**config.mk**
```make
export PLATFORM = asap7
export DESIGN_NAME = v_inst_queue_flat
export DESIGN_NICKNAME = d
export VERILOG_FILES = /design/src/rtl/v_inst_queue_if.sv /design/src/rtl/v_inst_queue.sv /design/src/flat_wrapper.sv
export SDC_FILE = /design/constraint.sdc
export NUM_CORES = 1
export LEC_CHECK = 0
export BUFFER_PORTS_ARGS = -buffer_cell BUFx3_ASAP7_75t_R
export CAP_MARGIN = 10
export CORE_MARGIN = 1
export CORE_UTILIZATION = 54
export CORNER = BC
export CTS_CLUSTER_SIZE = 40
export DETAILED_ROUTE_END_ITERATION = 8
export GPL_TIMING_DRIVEN = 0
export PLACE_DENSITY = 0.79
export SKIP_LAST_GASP = 1
export SYNTH_ARGS = -nofsm -noshare
export SYNTH_HDL_FRONTEND = slang
export SYNTH_SLANG_ARGS = --single-unit
```
**constraint.sdc**
```tcl
# times in ps, capacitances in fF
create_clock -name clk -period 220 [get_ports clk]
set_clock_uncertainty 20 [all_clocks]
set_input_delay 44 -clock clk [delete_from_list [all_inputs] [get_ports clk]]
set_output_delay 44 -clock clk [all_outputs]
set_load 10 [all_outputs]
```
**src/rtl/v_inst_queue_if.sv**
```systemverilog
// Push/pop bundle between the scalar issue stage and the vector instruction queue.
// The master side is the scalar pipeline together with the vector core consumer.
// The slave side is the queue itself.
interface v_inst_queue_if #(
    parameter int DEPTH  = 4,
    parameter int INST_W = 32,
    parameter int XLEN   = 64
);
    localparam int COUNT_W = $clog2(DEPTH) + 1;

    // Scalar push side
    logic               push_valid;
    logic [INST_W-1:0]  push_inst;
    logic [XLEN-1:0]    push_rs1;
    logic               push_ready;
    logic               push_illegal;

    // Vector core pop side
    logic               pop_valid;
    logic [INST_W-1:0]  pop_inst;
    logic [XLEN-1:0]    pop_rs1;
    logic               pop_ready;

    // Control and status
    logic               flush;
    logic [COUNT_W-1:0] count;
    logic               empty;

    modport slave (
        input  push_valid, push_inst, push_rs1, pop_ready, flush,
        output push_ready, push_illegal, pop_valid, pop_inst, pop_rs1, count, empty
    );

    modport master (
        output push_valid, push_inst, push_rs1, pop_ready, flush,
        input  push_ready, push_illegal, pop_valid, pop_inst, pop_rs1, count, empty
    );
endinterface

```
**src/rtl/v_inst_queue.sv**
```systemverilog
// Vector instruction queue: an in-order circular buffer that decouples the scalar
// pipeline from the vector core. Each entry binds a vector instruction to the rs1
// value read at issue time, so the vector core never touches the scalar register
// file. Non-vector opcodes are rejected at the push port and reported one cycle
// later on push_illegal.
module v_inst_queue #(
    parameter int DEPTH  = 4,
    parameter int INST_W = 32,
    parameter int XLEN   = 64
) (
    input  logic          clk,
    input  logic          rst,
    v_inst_queue_if.slave vq
);
    localparam int PTR_W   = (DEPTH > 1) ? $clog2(DEPTH) : 1;
    localparam int COUNT_W = $clog2(DEPTH) + 1;
    localparam int ENTRY_W = INST_W + XLEN;
    localparam int NUM_OPC = 3;

    // Accepted major opcodes: STORE-FP, LOAD-FP, OP-V (index 2, 1, 0).
    localparam logic [NUM_OPC*7-1:0] VEC_OPCODES = {7'b0100111, 7'b0000111, 7'b1010111};

    // Entry storage (not reset; contents are only meaningful while counted)
    logic [ENTRY_W-1:0] mem [DEPTH];

    // State registers
    logic [PTR_W-1:0]   wptr_reg,  wptr_next;
    logic [PTR_W-1:0]   rptr_reg,  rptr_next;
    logic [COUNT_W-1:0] count_reg, count_next;
    logic               illegal_reg, illegal_next;

    // Handshake decode
    logic [NUM_OPC-1:0] opc_hit;
    logic               is_vec;
    logic               push_ready_c;
    logic               pop_valid_c;
    logic               push_fire;
    logic               pop_fire;
    logic               wr_en;
    logic [ENTRY_W-1:0] head_entry;

    // One comparator per accepted opcode; any hit marks the push as a vector op.
    generate
        for (genvar gi = 0; gi < NUM_OPC; gi++) begin : g_opc
            assign opc_hit[gi] = (vq.push_inst[6:0] == VEC_OPCODES[gi*7 +: 7]);
        end
    endgenerate

    assign is_vec = |opc_hit;

    // Handshake qualification, pointer and occupancy next-state (flush wins).
    always_comb begin
        push_ready_c = 1'b0;
        pop_valid_c  = 1'b0;
        push_fire    = 1'b0;
        pop_fire     = 1'b0;
        wr_en        = 1'b0;
        illegal_next = 1'b0;
        wptr_next    = wptr_reg;
        rptr_next    = rptr_reg;
        count_next   = count_reg;

        // A simultaneous pop frees the slot, so a full queue still accepts.
        push_ready_c = ~vq.flush & ((count_reg < COUNT_W'(DEPTH)) | vq.pop_ready);
        pop_valid_c  = ~vq.flush & (count_reg != '0);

        push_fire    = vq.push_valid & push_ready_c;
        pop_fire     = pop_valid_c & vq.pop_ready;
        wr_en        = push_fire & is_vec;
        illegal_next = push_fire & ~is_vec;

        if (wr_en) begin
            wptr_next = wptr_reg + PTR_W'(1);
        end
        if (pop_fire) begin
            rptr_next = rptr_reg + PTR_W'(1);
        end

        // Illegal pushes never change occupancy.
        if (wr_en && !pop_fire) begin
            count_next = count_reg + COUNT_W'(1);
        end else if (!wr_en && pop_fire) begin
            count_next = count_reg - COUNT_W'(1);
        end

        if (vq.flush) begin
            wptr_next    = '0;
            rptr_next    = '0;
            count_next   = '0;
            illegal_next = 1'b0;
        end
    end

    // Pointer, occupancy and illegal-flag registers.
    always_ff @(posedge clk) begin
        if (rst) begin
            wptr_reg    <= '0;
            rptr_reg    <= '0;
            count_reg   <= '0;
            illegal_reg <= 1'b0;
        end else begin
            wptr_reg    <= wptr_next;
            rptr_reg    <= rptr_next;
            count_reg   <= count_next;
            illegal_reg <= illegal_next;
        end
    end

    // Entry write; rs1 is captured here once and never re-read.
    always_ff @(posedge clk) begin
        if (wr_en && !rst) begin
            mem[wptr_reg] <= {vq.push_inst, vq.push_rs1};
        end
    end

    // The head is read asynchronously so a pop needs no extra cycle of latency.
    assign head_entry = mem[rptr_reg];

    assign vq.pop_inst     = head_entry[ENTRY_W-1 -: INST_W];
    assign vq.pop_rs1      = head_entry[XLEN-1:0];
    assign vq.pop_valid    = pop_valid_c;
    assign vq.push_ready   = push_ready_c;
    assign vq.push_illegal = illegal_reg;
    assign vq.count        = count_reg;
    assign vq.empty        = (count_reg == '0);
endmodule

```
**src/flat_wrapper.sv**
```systemverilog
// flat-port wrapper written by rule: the top's interface ports become plain ports
module v_inst_queue_flat 
#(
    parameter int DEPTH  = 4,
    parameter int INST_W = 32,
    parameter int XLEN   = 64
)
  (clk, rst, vq_push_valid, vq_push_inst, vq_push_rs1, vq_pop_ready, vq_flush, vq_push_ready, vq_push_illegal, vq_pop_valid, vq_pop_inst, vq_pop_rs1, vq_count, vq_empty);
  v_inst_queue_if #(.DEPTH(DEPTH), .INST_W(INST_W), .XLEN(XLEN)) vq_i ();
  input  logic clk;
  input  logic rst;
  input wire logic [$bits(vq_i.push_valid)-1:0] vq_push_valid;
  input wire logic [$bits(vq_i.push_inst)-1:0] vq_push_inst;
  input wire logic [$bits(vq_i.push_rs1)-1:0] vq_push_rs1;
  input wire logic [$bits(vq_i.pop_ready)-1:0] vq_pop_ready;
  input wire logic [$bits(vq_i.flush)-1:0] vq_flush;
  output wire logic [$bits(vq_i.push_ready)-1:0] vq_push_ready;
  output wire logic [$bits(vq_i.push_illegal)-1:0] vq_push_illegal;
  output wire logic [$bits(vq_i.pop_valid)-1:0] vq_pop_valid;
  output wire logic [$bits(vq_i.pop_inst)-1:0] vq_pop_inst;
  output wire logic [$bits(vq_i.pop_rs1)-1:0] vq_pop_rs1;
  output wire logic [$bits(vq_i.count)-1:0] vq_count;
  output wire logic [$bits(vq_i.empty)-1:0] vq_empty;
  assign vq_i.push_valid = vq_push_valid;
  assign vq_i.push_inst = vq_push_inst;
  assign vq_i.push_rs1 = vq_push_rs1;
  assign vq_i.pop_ready = vq_pop_ready;
  assign vq_i.flush = vq_flush;
  assign vq_push_ready = vq_i.push_ready;
  assign vq_push_illegal = vq_i.push_illegal;
  assign vq_pop_valid = vq_i.pop_valid;
  assign vq_pop_inst = vq_i.pop_inst;
  assign vq_pop_rs1 = vq_i.pop_rs1;
  assign vq_count = vq_i.count;
  assign vq_empty = vq_i.empty;
  v_inst_queue #(.DEPTH(DEPTH), .INST_W(INST_W), .XLEN(XLEN)) u_core (.clk(clk), .rst(rst), .vq(vq_i));
endmodule
```
==> results of run 1 <==
cells in the final DEF (no fill, tap or decap):
cell,count
OAI21x1,3
BUFx6f,122
BUFx3,152
AND2x2,10
NAND2x2,110
DFFHQNx2,2
AND3x1,6
NAND2x1,268
OR3x1,3
AND5x1,1
AOI21x1,8
XNOR2x2,2
BUFx4f,34
NOR2x1,168
INVx1,208
OR4x1,3
BUFx16f,18
OR2x2,6
AO21x2,89
BUFx2,300
BUFx24,2
BUFx12,3
OA211x2,97
AND4x1,3
NOR2x2,25
BUFx8,3
BUFx12f,93
XOR2x2,1
INVx3,5
AO21x1,195
OR5x1,3
DFFHQNx1,392
BUFx4,6
CKINVDCx11,1
OA21x2,277
tightest hold or removal path: stages:
cell and delay, ps:
BUFx2 10, BUFx2 12, BUFx3 11, BUFx2 14, AO21x1 14
synth_stat cells:
library cell,instances
AND2x2,10
AND3x1,6
AND4x1,3
AND5x1,1
AO21x1,284
AOI21x1,8
BUFx12f,15
BUFx2,74
BUFx3,43
BUFx4f,5
BUFx6f,11
DFFHQNx1,394
INVx1,209
NAND2x1,378
NOR2x1,193
OA211x2,97
OA21x2,277
OAI21x1,3
OR2x2,6
OR3x1,3
OR4x1,3
OR5x1,3
XNOR2x2,2
XOR2x2,1
report_power, final:
part / total [W] / switching [W] / internal [W] / leakage (nW)
Combinational: 0.00101 / 0.000498 / 0.000511 / 253
Sequential: 0.00288 / 0.0000620 / 0.00281 / 50.2
Clock: 0.00205 / 0.000968 / 0.00108 / 8.61
Total: 0.00593 / 0.00153 / 0.00440 / 312
per-layer routing:
layer | wire length, um | global-route usage [%] | share of wire [%] | vias up
M1 | - | - | - | 7694
M2 | 2300 | 31.1 | 36 | 10800
M3 | 3270 | 28.6 | 51 | 1294
M4 | 700 | 2.37 | 11 | 161
M5 | 178 | 2.29 | 2.8 | 0
M6 | 0 | 0 | 0 | 0
M7 | 0 | 0 | 0 | -
per-stage QoR:
| step | setup TNS (ps) | worst slack (ps) | hold WS [ps] | instances |
|---|---|---|---|---|
| detailed placement | -14534 | -41.1 | 14.2 | 2391 |
| floorplan | -2583 | -12.2 | 13.2 | 2029 |
| global route | -24401 | -96.6 | 0.503 | 2779 |
| finish | -21486 | -91.4 | 3.64 | 2779 |
| global placement | -13874 | -40.4 | 14.2 | 2391 |
| CTS | -17844 | -87.3 | 1.81 | 2748 |
cells by family (layout without fill, tap and decap cells):
kind of cell | after synthesis | count (layout) | share of synthesized area, %
xor+xnor | 3 | 3 | 0.186
simple gates | 606 | 606 | 20.6
buf+inv | 357 | 947 | 9.44
compound gates | 669 | 669 | 25.4
flops | 394 | 394 | 44.4
final timing paths:
check                 endpoint  slack [ps]  depth (start not counted)
max             vq_pop_rs1[54]         -91                          7
min          u_core.mem[0][87]           4                          5
max reg2reg  u_core.mem[2][83]         -51                          9
min reg2reg  u_core.mem[3][65]          15                          1
area by class of cell:
| type | instances | area share [%] |
|---|---|---|
| inverters | 209 | 2.64 |
| repair buffers | 556 | 16.1 |
| clock inverters | 5 | 0.193 |
| plain buffers | 146 | 7.37 |
| clock buffers | 31 | 2.39 |
| well taps | 160 | 1.34 |
| flip-flops and latches | 394 | 33.0 |
| multi-input cells | 1278 | 37.0 |
what timing repair did:
item,in CTS,in global routing
pin swaps,4,9
gates cloned,19,15
hold buffers,285,0
hold endpoints to repair,377,0
setup buffers,18,21
endpoints found under the setup margin,485,485
resized for setup,432,152
==> flow_metrics.py, run 1 <==
metrics = {
    "run_status": {
        "status": "finished with violations",
        "violations": "setup timing",
    },
    "floorplanning": {
        "core_area_sq_um": 471,
        "fp-row-count": 80,
        "start_util_pct": 54.9,
        "die_w_um": 23.9,
        "die_area_sq_um": 571,
        "ios": 204,
        "die_h_um": 23.9,
    },
    "grt": {
        "grt_max_degree": 26,
        "grt_pass1_vias": 18600,
        "overflow": 0,
        "grt_pass1_wl_um": 9720,
        "track_usage_pct": 13.3,
    },
    "sta": {
        "final.min_clock_period_ps": 311,
        "rsz0062_at_grt": "yes",
        "worst_slack_ps": -91.4,
        "period_share_pct": 142,
        "setup_violations": 484,
        "tightestPinTransition_ps": 40.1,
        "fmax_ghz": 3.21,
        "slew_headroom_pct": 87.5,
        "hold_viol_final": 0,
        "slew_violations": 0,
    },
    "detailed_routing": {
        "drt-initial-drc-count": 393,
        "postRouteAntennaNets": 0,
        "firstDrtPassIters": 4,
        "wire_per_inst_um": 2.32,
        "vias_per_cell": 7.18,
        "detail_route.drc_violations": 0,
        "vias": 20000,
        "routed_wl_um": 6450,
    },
    "setup_path": {
        "cp-start-kind": "flop",
        "crit_type": "reg2out",
        "arrival_ps": 247,
        "slowest_delay_ps": 41,
        "cpLargestDelayFamily": "buffers and inverters",
        "cp-end-kind": "output port",
        "crit_buf_inv": 4,
        "r2r_start": "u_core.vq.count[2]",
        "slowest_stage": "DFFHQNx1",
        "cp_max_fo": 10,
        "required_ps": 156,
        "cp_cell_sequence": "BUFx6f -> BUFx12f -> BUFx12f -> NOR2x1 -> AO21x1 -> AO21x2 -> BUFx6f",
    },
    "finish": {
        "largest_reg_flops": 384,
        "ff_latch_area_sq_um": 115,
        "multi_input_area_sq_um": 129,
        "synthToLayoutAreaGrowth_pct": 34.4,
        "nNetsFinal": 2707,
        "nFillCells": 1999,
        "final_util_pct": 73.8,
        "antenna_cells": 0,
        "drive_gt1_share_pct": 51.9,
        "stdcell_area_sq_um": 348,
    },
    "yosys": {
        "synth_top_area_share_pct": 44.4,
        "synth_cell_types": 24,
        "ys_seq_elements": 394,
        "yosys.area.top_type": "DFFHQNx1",
        "ys_top_cells_by_area": "DFFHQNx1 44%, NAND2x1 13%, OA21x2 11%, AO21x1 9.6%, NOR2x1 6.5%",
        "synth_nets": 2130,
        "synth.cell_area_sq_um": 259,
        "ys_warn_count": 1,
        "postSynthAreaPerCell_sq_um": 0.128,
        "yosysSeqAreaShare_pct": 44.4,
        "syn_inst": 2029,
    },
    "clock_network": {
        "clock_latency_ps": 71,
        "cts.path.max_buffers": 3,
        "cts_tree": "built",
        "clkTransAtPathRegs_ps": 16,
        "clk_root_buffer_cell": "BUFx8",
        "htreeDepth": 1,
        "clkSinkCount": 394,
        "cts_buffers": 21,
    },
    "job": {
        "maxCapViolations": 0,
    },
    "pwr": {
        "p_leak_nw": 312,
        "worst_ir_drop_vdd_mv": 12.9,
        "cellPowerDensity_mw_per_mm2": 17100,
        "total_power_w": 0.00593,
    },
    "worst_hold_path": {
        "hp-start": "vq_push_inst[23]",
        "hold_path_class": "in2reg",
    },
    "place": {
        "portBuffers": 202,
        "hpwl_um": 4000,
        "gp_congestion": 0.561,
        "dpl-instance-area_sq_um": 286,
    },
}
Note: power is estimated with default switching activity, not from simulation.
==> inputs of run 2 (changes only) <==
--- a/config.mk
+++ b/config.mk
@@ -14,6 +14,7 @@
 export DETAILED_ROUTE_END_ITERATION = 8
 export GPL_TIMING_DRIVEN = 0
 export PLACE_DENSITY = 0.79
+export SETUP_SLACK_MARGIN = 10.0
 export SKIP_LAST_GASP = 1
 export SYNTH_ARGS = -nofsm -noshare
 export SYNTH_HDL_FRONTEND = slang
==> run 2 against run 1 <==
Effect of this change: largest power group unchanged; critical endpoint is now vq_pop_inst[17]; hold slack got worse by 1.7 ps; register-to-register slack gained 7 ps; clock power up 2%; sequential power barely moved; largest cell class unchanged; worst setup slack better by 3.3 ps; the run still ends with setup timing unresolved; wire length increased by 2.8%; critical path type unchanged.
==> flow_metrics.py, run 2 (synthesized netlist as in run 1, its figures left out) <==
metrics = {
    "detailed_routing": {
        "vias": 19900,
        "routed_wl_um": 6630,
        "postRouteAntennaNets": 0,
        "wire_per_inst_um": 2.37,
        "firstDrtPassIters": 4,
        "detail_route.drc_violations": 0,
        "vias_per_cell": 7.11,
        "drt-initial-drc-count": 295,
    },
    "finish": {
        "nNetsFinal": 2728,
        "final_util_pct": 75.0,
        "antenna_cells": 0,
        "stdcell_area_sq_um": 353,
        "synthToLayoutAreaGrowth_pct": 36.6,
        "largest_reg_flops": 384,
        "drive_gt1_share_pct": 53.6,
        "final_common_cell": "DFFHQNx1",
        "layout_common_cells": "392 x DFFHQNx1, 309 x BUFx2, 277 x OA21x2",
    },
    "setup_path": {
        "cpLargestDelayFamily": "buffers and inverters",
        "cp-start-kind": "flop",
        "cp_max_fo": 10,
        "rr_worst_depth": 9,
        "slowest_delay_ps": 40,
        "slowest_stage": "DFFHQNx1",
        "r2r_start": "u_core.vq.count[2]",
        "cp-endpoint": "vq_pop_inst[17]",
        "cp-end-kind": "output port",
        "crit_type": "reg2out",
        "arrival_ps": 244,
        "cp_cell_sequence": "BUFx6f -> BUFx12f -> BUFx12f -> NAND2x1 -> OA211x2 -> AO21x2 -> BUFx6f",
        "cp.depth": 7,
        "crit_buf_inv": 4,
        "r2r_slack_ps": -44,
        "required_ps": 156,
        "reg2reg_to": "u_core.mem[3][73]",
    },
    "floorplanning": {
        "die_h_um": 23.9,
        "start_util_pct": 54.9,
        "fp-row-count": 80,
        "core_area_sq_um": 471,
        "die_area_sq_um": 571,
        "ios": 204,
        "die_w_um": 23.9,
    },
    "clock_network": {
        "cts_tree": "built",
        "cts.path.max_buffers": 3,
        "clock_latency_ps": 70,
        "cts_buffers": 21,
        "htreeDepth": 1,
        "clk_root_buffer_cell": "BUFx8",
        "clkTransAtPathRegs_ps": 18,
        "clkSinkCount": 394,
    },
    "sta": {
        "worst_hold_slack_ps": 1.95,
        "setup_violations": 485,
        "fmax_ghz": 3.25,
        "slew_headroom_pct": 86.5,
        "period_share_pct": 140,
        "slew_violations": 0,
        "rsz0062_at_grt": "yes",
        "tightestPinTransition_ps": 43.3,
        "final.min_clock_period_ps": 308,
        "hold_viol_final": 0,
        "worst_slack_ps": -88.1,
        "tns_ps": -20754,
    },
    "run_status": {
        "status": "finished with violations",
        "violations": "setup timing",
    },
    "place": {
        "gp_congestion": 0.562,
        "dpl-instance-area_sq_um": 289,
        "hpwl_um": 4000,
        "portBuffers": 202,
    },
    "job": {
        "maxCapViolations": 0,
    },
    "worst_hold_path": {
        "hold_path_class": "in2reg",
    },
    "grt": {
        "overflow": 0,
        "track_usage_pct": 13.6,
        "grt_max_degree": 26,
        "grt_pass1_wl_um": 9900,
        "grt_use_m4_pct": 2.78,
        "grt_pass1_vias": 18800,
        "grtUsagem3_pct": 30.5,
        "gr-usage-m2_pct": 30.0,
        "grt.busiest_layer": "M3",
    },
    "pwr": {
        "worst_ir_drop_vdd_mv": 13.5,
        "total_power_w": 0.00598,
        "p_leak_nw": 321,
        "cellPowerDensity_mw_per_mm2": 16900,
    },
}
[run 2: what timing repair did]
item / CTS / global route
pin swaps: 31 / 8
endpoints found under the setup margin: 486 / 486
setup buffers: 32 / 21
gates resized for setup: 458 / 122
hold buffers: 289 / 0
cloned: 32 / 11
hold endpoints to repair: 377 / 0
[run 2: final cells by class]
| cell class | instances | area [sq um] |
|---|---|---|
| Multi-Input combinational cell | 1278 | 131 |
| Fill cell | 2003 | 118 |
| Sequential cell | 394 | 115 |
| Timing Repair Buffer | 581 | 59.8 |
| Buffer | 142 | 25.1 |
| Inverter | 209 | 9.17 |
| Clock buffer | 33 | 8.79 |
| Tap cell | 160 | 4.67 |
| Clock inverter | 3 | 0.262 |
[run 2: worst min-delay path by stage]
stage,from,to,slack (ps),cells after the start
finish,vq_push_inst[29],u_core.mem[0][93],2,5
global route,vq_push_rs1[16],u_core.mem[0][16],1,5
CTS,vq_push_rs1[2],u_core.mem[0][2],0.07,5
floorplan,u_core.mem[3][64],u_core.mem[3][64],13,1
detailed placement,u_core.mem[3][65],u_core.mem[3][65],14,1
global placement,u_core.mem[3][66],u_core.mem[3][66],14,1
[run 2: routing by layer]
layer  wire length [um]  part of all wire (%)
M7                    0                     0
M3                 3480                    52
M6                    0                     0
M5                  182                   2.7
M4                  693                    10
M2                 2280                    34
[run 2: worst reg2reg max path: cells and delay by family, from the launching register on]
kind	cells	stage delay, ps
AO/OA/AOI/OAI	1	16
buffers and inverters	4	84
flip-flops	1	46
AND/OR/NAND/NOR	4	90
[run 2: per-stage QoR]
stage	setup WS [ps]	std cells
floorplan	-12.2	2029
global placement	-45.4	2391
detailed placement	-48.3	2391
CTS	-87.2	2777
global route	-95.9	2800
finish	-88.1	2800
[run 2: report_power, final]
group          leakage [nW]  switching, W  internal (W)
clock network          8.88      0.000959       0.00113
logic                   262      0.000501      0.000510
registers              50.2     0.0000638       0.00281
==> inputs of run 3 (changes only) <==
--- a/config.mk
+++ b/config.mk
@@ -7,13 +7,15 @@
 export LEC_CHECK = 0
 export BUFFER_PORTS_ARGS = -buffer_cell BUFx3_ASAP7_75t_R
 export CAP_MARGIN = 10
+export CELL_PAD_IN_SITES_DETAIL_PLACEMENT = 2
+export CELL_PAD_IN_SITES_GLOBAL_PLACEMENT = 2
 export CORE_MARGIN = 1
-export CORE_UTILIZATION = 54
+export CORE_UTILIZATION = 35
 export CORNER = BC
 export CTS_CLUSTER_SIZE = 40
 export DETAILED_ROUTE_END_ITERATION = 8
 export GPL_TIMING_DRIVEN = 0
-export PLACE_DENSITY = 0.79
+export PLACE_DENSITY = 0.84
 export SETUP_SLACK_MARGIN = 10.0
 export SKIP_LAST_GASP = 1
 export SYNTH_ARGS = -nofsm -noshare
==> run 3 against run 2 <==
Effect of this change: the run still ends with setup timing unresolved; critical path type unchanged; non-clock buffer count increased by 49; global-route usage decreased by 1.8 points; register-to-register slack about the same; largest power group unchanged; design area increased by 2.5%; power increased by 1.2%.
==> flow_metrics.py, run 3 (synthesized netlist as in run 1, its figures left out) <==
metrics = {
    "run_status": {
        "status": "finished with violations",
        "violations": "setup timing",
    },
    "finish": {
        "antenna_cells": 0,
        "nFillCells": 4493,
        "largest_reg_flops": 384,
        "final_util_pct": 49.4,
        "stdcell_area_sq_um": 362,
        "synthToLayoutAreaGrowth_pct": 40.0,
        "drive_gt1_share_pct": 54.5,
        "final_common_cell": "DFFHQNx1",
        "layout_common_cells": "392 x DFFHQNx1, 342 x BUFx2, 277 x OA21x2",
        "nNetsFinal": 2778,
    },
    "place": {
        "dpl-instance-area_sq_um": 291,
        "gp_congestion": 0.553,
        "portBuffers": 202,
        "hpwl_um": 4940,
    },
    "sta": {
        "tightestPinTransition_ps": 47.6,
        "fmax_ghz": 3.14,
        "slew_headroom_pct": 85.1,
        "rsz0062_at_grt": "yes",
        "setup_violations": 486,
        "final.min_clock_period_ps": 319,
        "worst_hold_slack_ps": 4.23,
        "slew_violations": 0,
        "period_share_pct": 145,
        "hold_viol_final": 0,
        "worst_slack_ps": -98.6,
    },
    "clock_network": {
        "clock_latency_ps": 73,
        "clkTransAtPathRegs_ps": 15,
        "cts_tree": "built",
        "cts_buffers": 22,
        "clkSinkCount": 394,
        "htreeDepth": 1,
        "clk_root_buffer_cell": "BUFx8",
        "cts.path.max_buffers": 3,
    },
    "setup_path": {
        "cp-start-kind": "flop",
        "cp_max_fo": 8,
        "crit_type": "reg2out",
        "cp-end-kind": "output port",
        "required_ps": 156,
        "arrival_ps": 255,
    },
    "floorplanning": {
        "start_util_pct": 35.3,
        "ios": 204,
        "fp-row-count": 100,
        "die_area_sq_um": 852,
        "die_w_um": 29.2,
        "die_h_um": 29.2,
        "core_area_sq_um": 733,
    },
    "pwr": {
        "worst_ir_drop_vdd_mv": 10.9,
        "cellPowerDensity_mw_per_mm2": 16700,
        "p_leak_nw": 331,
    },
    "grt": {
        "track_usage_pct": 11.7,
        "grt_pass1_vias": 20700,
        "grt_pass1_wl_um": 12500,
        "grt_max_degree": 25,
        "overflow": 0,
    },
    "detailed_routing": {
        "wl_m4_um": 597,
        "vias": 21100,
        "wire_per_inst_um": 3.08,
        "detail_route.drc_violations": 0,
        "firstDrtPassIters": 4,
        "m3WireLength_um": 4950,
        "m2Wirelength_um": 3320,
        "drt-initial-drc-count": 327,
        "vias_per_cell": 7.16,
        "postRouteAntennaNets": 0,
        "routed_wl_um": 9070,
    },
    "job": {
        "maxCapViolations": 0,
    },
    "worst_hold_path": {
        "hold_path_class": "in2reg",
    },
}
-- run 3: changes by cell type in the layout (fill, tap and decap cells not counted), moves of 2 or more --
cell,delta
BUFx2,+33
BUFx6f,-17
BUFx12f,+15
BUFx4f,+13
BUFx3,+5
BUFx4,+5
INVx3,-3
BUFx12,-2
BUFx16f,+2
-- run 3: what timing repair did --
action	CTS	global route
pin swaps	23	23
cloned	33	28
gates resized for setup	332	266
endpoints found under the setup margin	486	486
hold buffers	322	0
hold endpoints to repair	378	0
setup buffers	32	13
-- run 3: final timing paths --
| path | slack (ps) | cells past startpoint | from | end |
|---|---|---|---|---|
| worst min-delay path | 4 | 5 | vq_push_rs1[44] | u_core.mem[2][44] |
| worst max-delay path | -99 | 7 | flop | vq_pop_rs1[13] |
| worst min register to register | 15 | 1 | u_core.mem[3][64] | u_core.mem[3][64] |
| worst max register to register | -43 | 9 | u_core.vq.count[2] | u_core.mem[3][74] |
-- run 3: final cells by class --
| type | count | area (sq um) | area share, % |
|---|---|---|---|
| clock buffers | 37 | 8.98 | 2.48 |
| inverters | 209 | 9.19 | 2.54 |
| plain buffers | 143 | 26.2 | 7.22 |
| clock inverters | 2 | 0.423 | 0.117 |
| flip-flops and latches | 394 | 115 | 31.7 |
| multi-input cells | 1278 | 131 | 36.1 |
| well taps | 251 | 7.32 | 2.02 |
| repair buffers | 629 | 64.6 | 17.8 |
-- run 3: per-layer routing --
layer	GRT usage [%]	up-vias	share of wire (%)
M7	0	-	0
M6	0	0	0
M5	1.73	0	2.1
M4	2.21	180	6.6
M3	27.3	999	55
M2	25.0	12100	37
M1	-	7838	-
-- run 3: report_power, final --
part	internal (W)	switching, W	leakage (nW)
registers	0.00281	0.0000684	50.2
clock network	0.00113	0.00100	8.91
logic	0.000515	0.000523	272
total	0.00446	0.00159	331
-- run 3: through the flow --
step	total power (W)	setup TNS [ps]	std cells	setup slack (ps)
3_3_place_gp	0.00378	-15507	2482	-45.3
2_1_floorplan	0.00354	-2576	2029	-12.2
6_report	0.00605	-20261	2943	-98.6
5_1_grt	0.00616	-22661	2943	-106
4_1_cts	0.00602	-18932	2906	-97.2
3_5_place_dp	0.00379	-16112	2482	-47.8
-- run 3: critical path, cell delays in order (launching register included) --
cell and delay (ps):
DFFHQNx1 40, BUFx6f 20, BUFx12f 16, BUFx12f 19, NAND2x1 7, OA211x2 26, AO21x2 21, BUFx6f 17
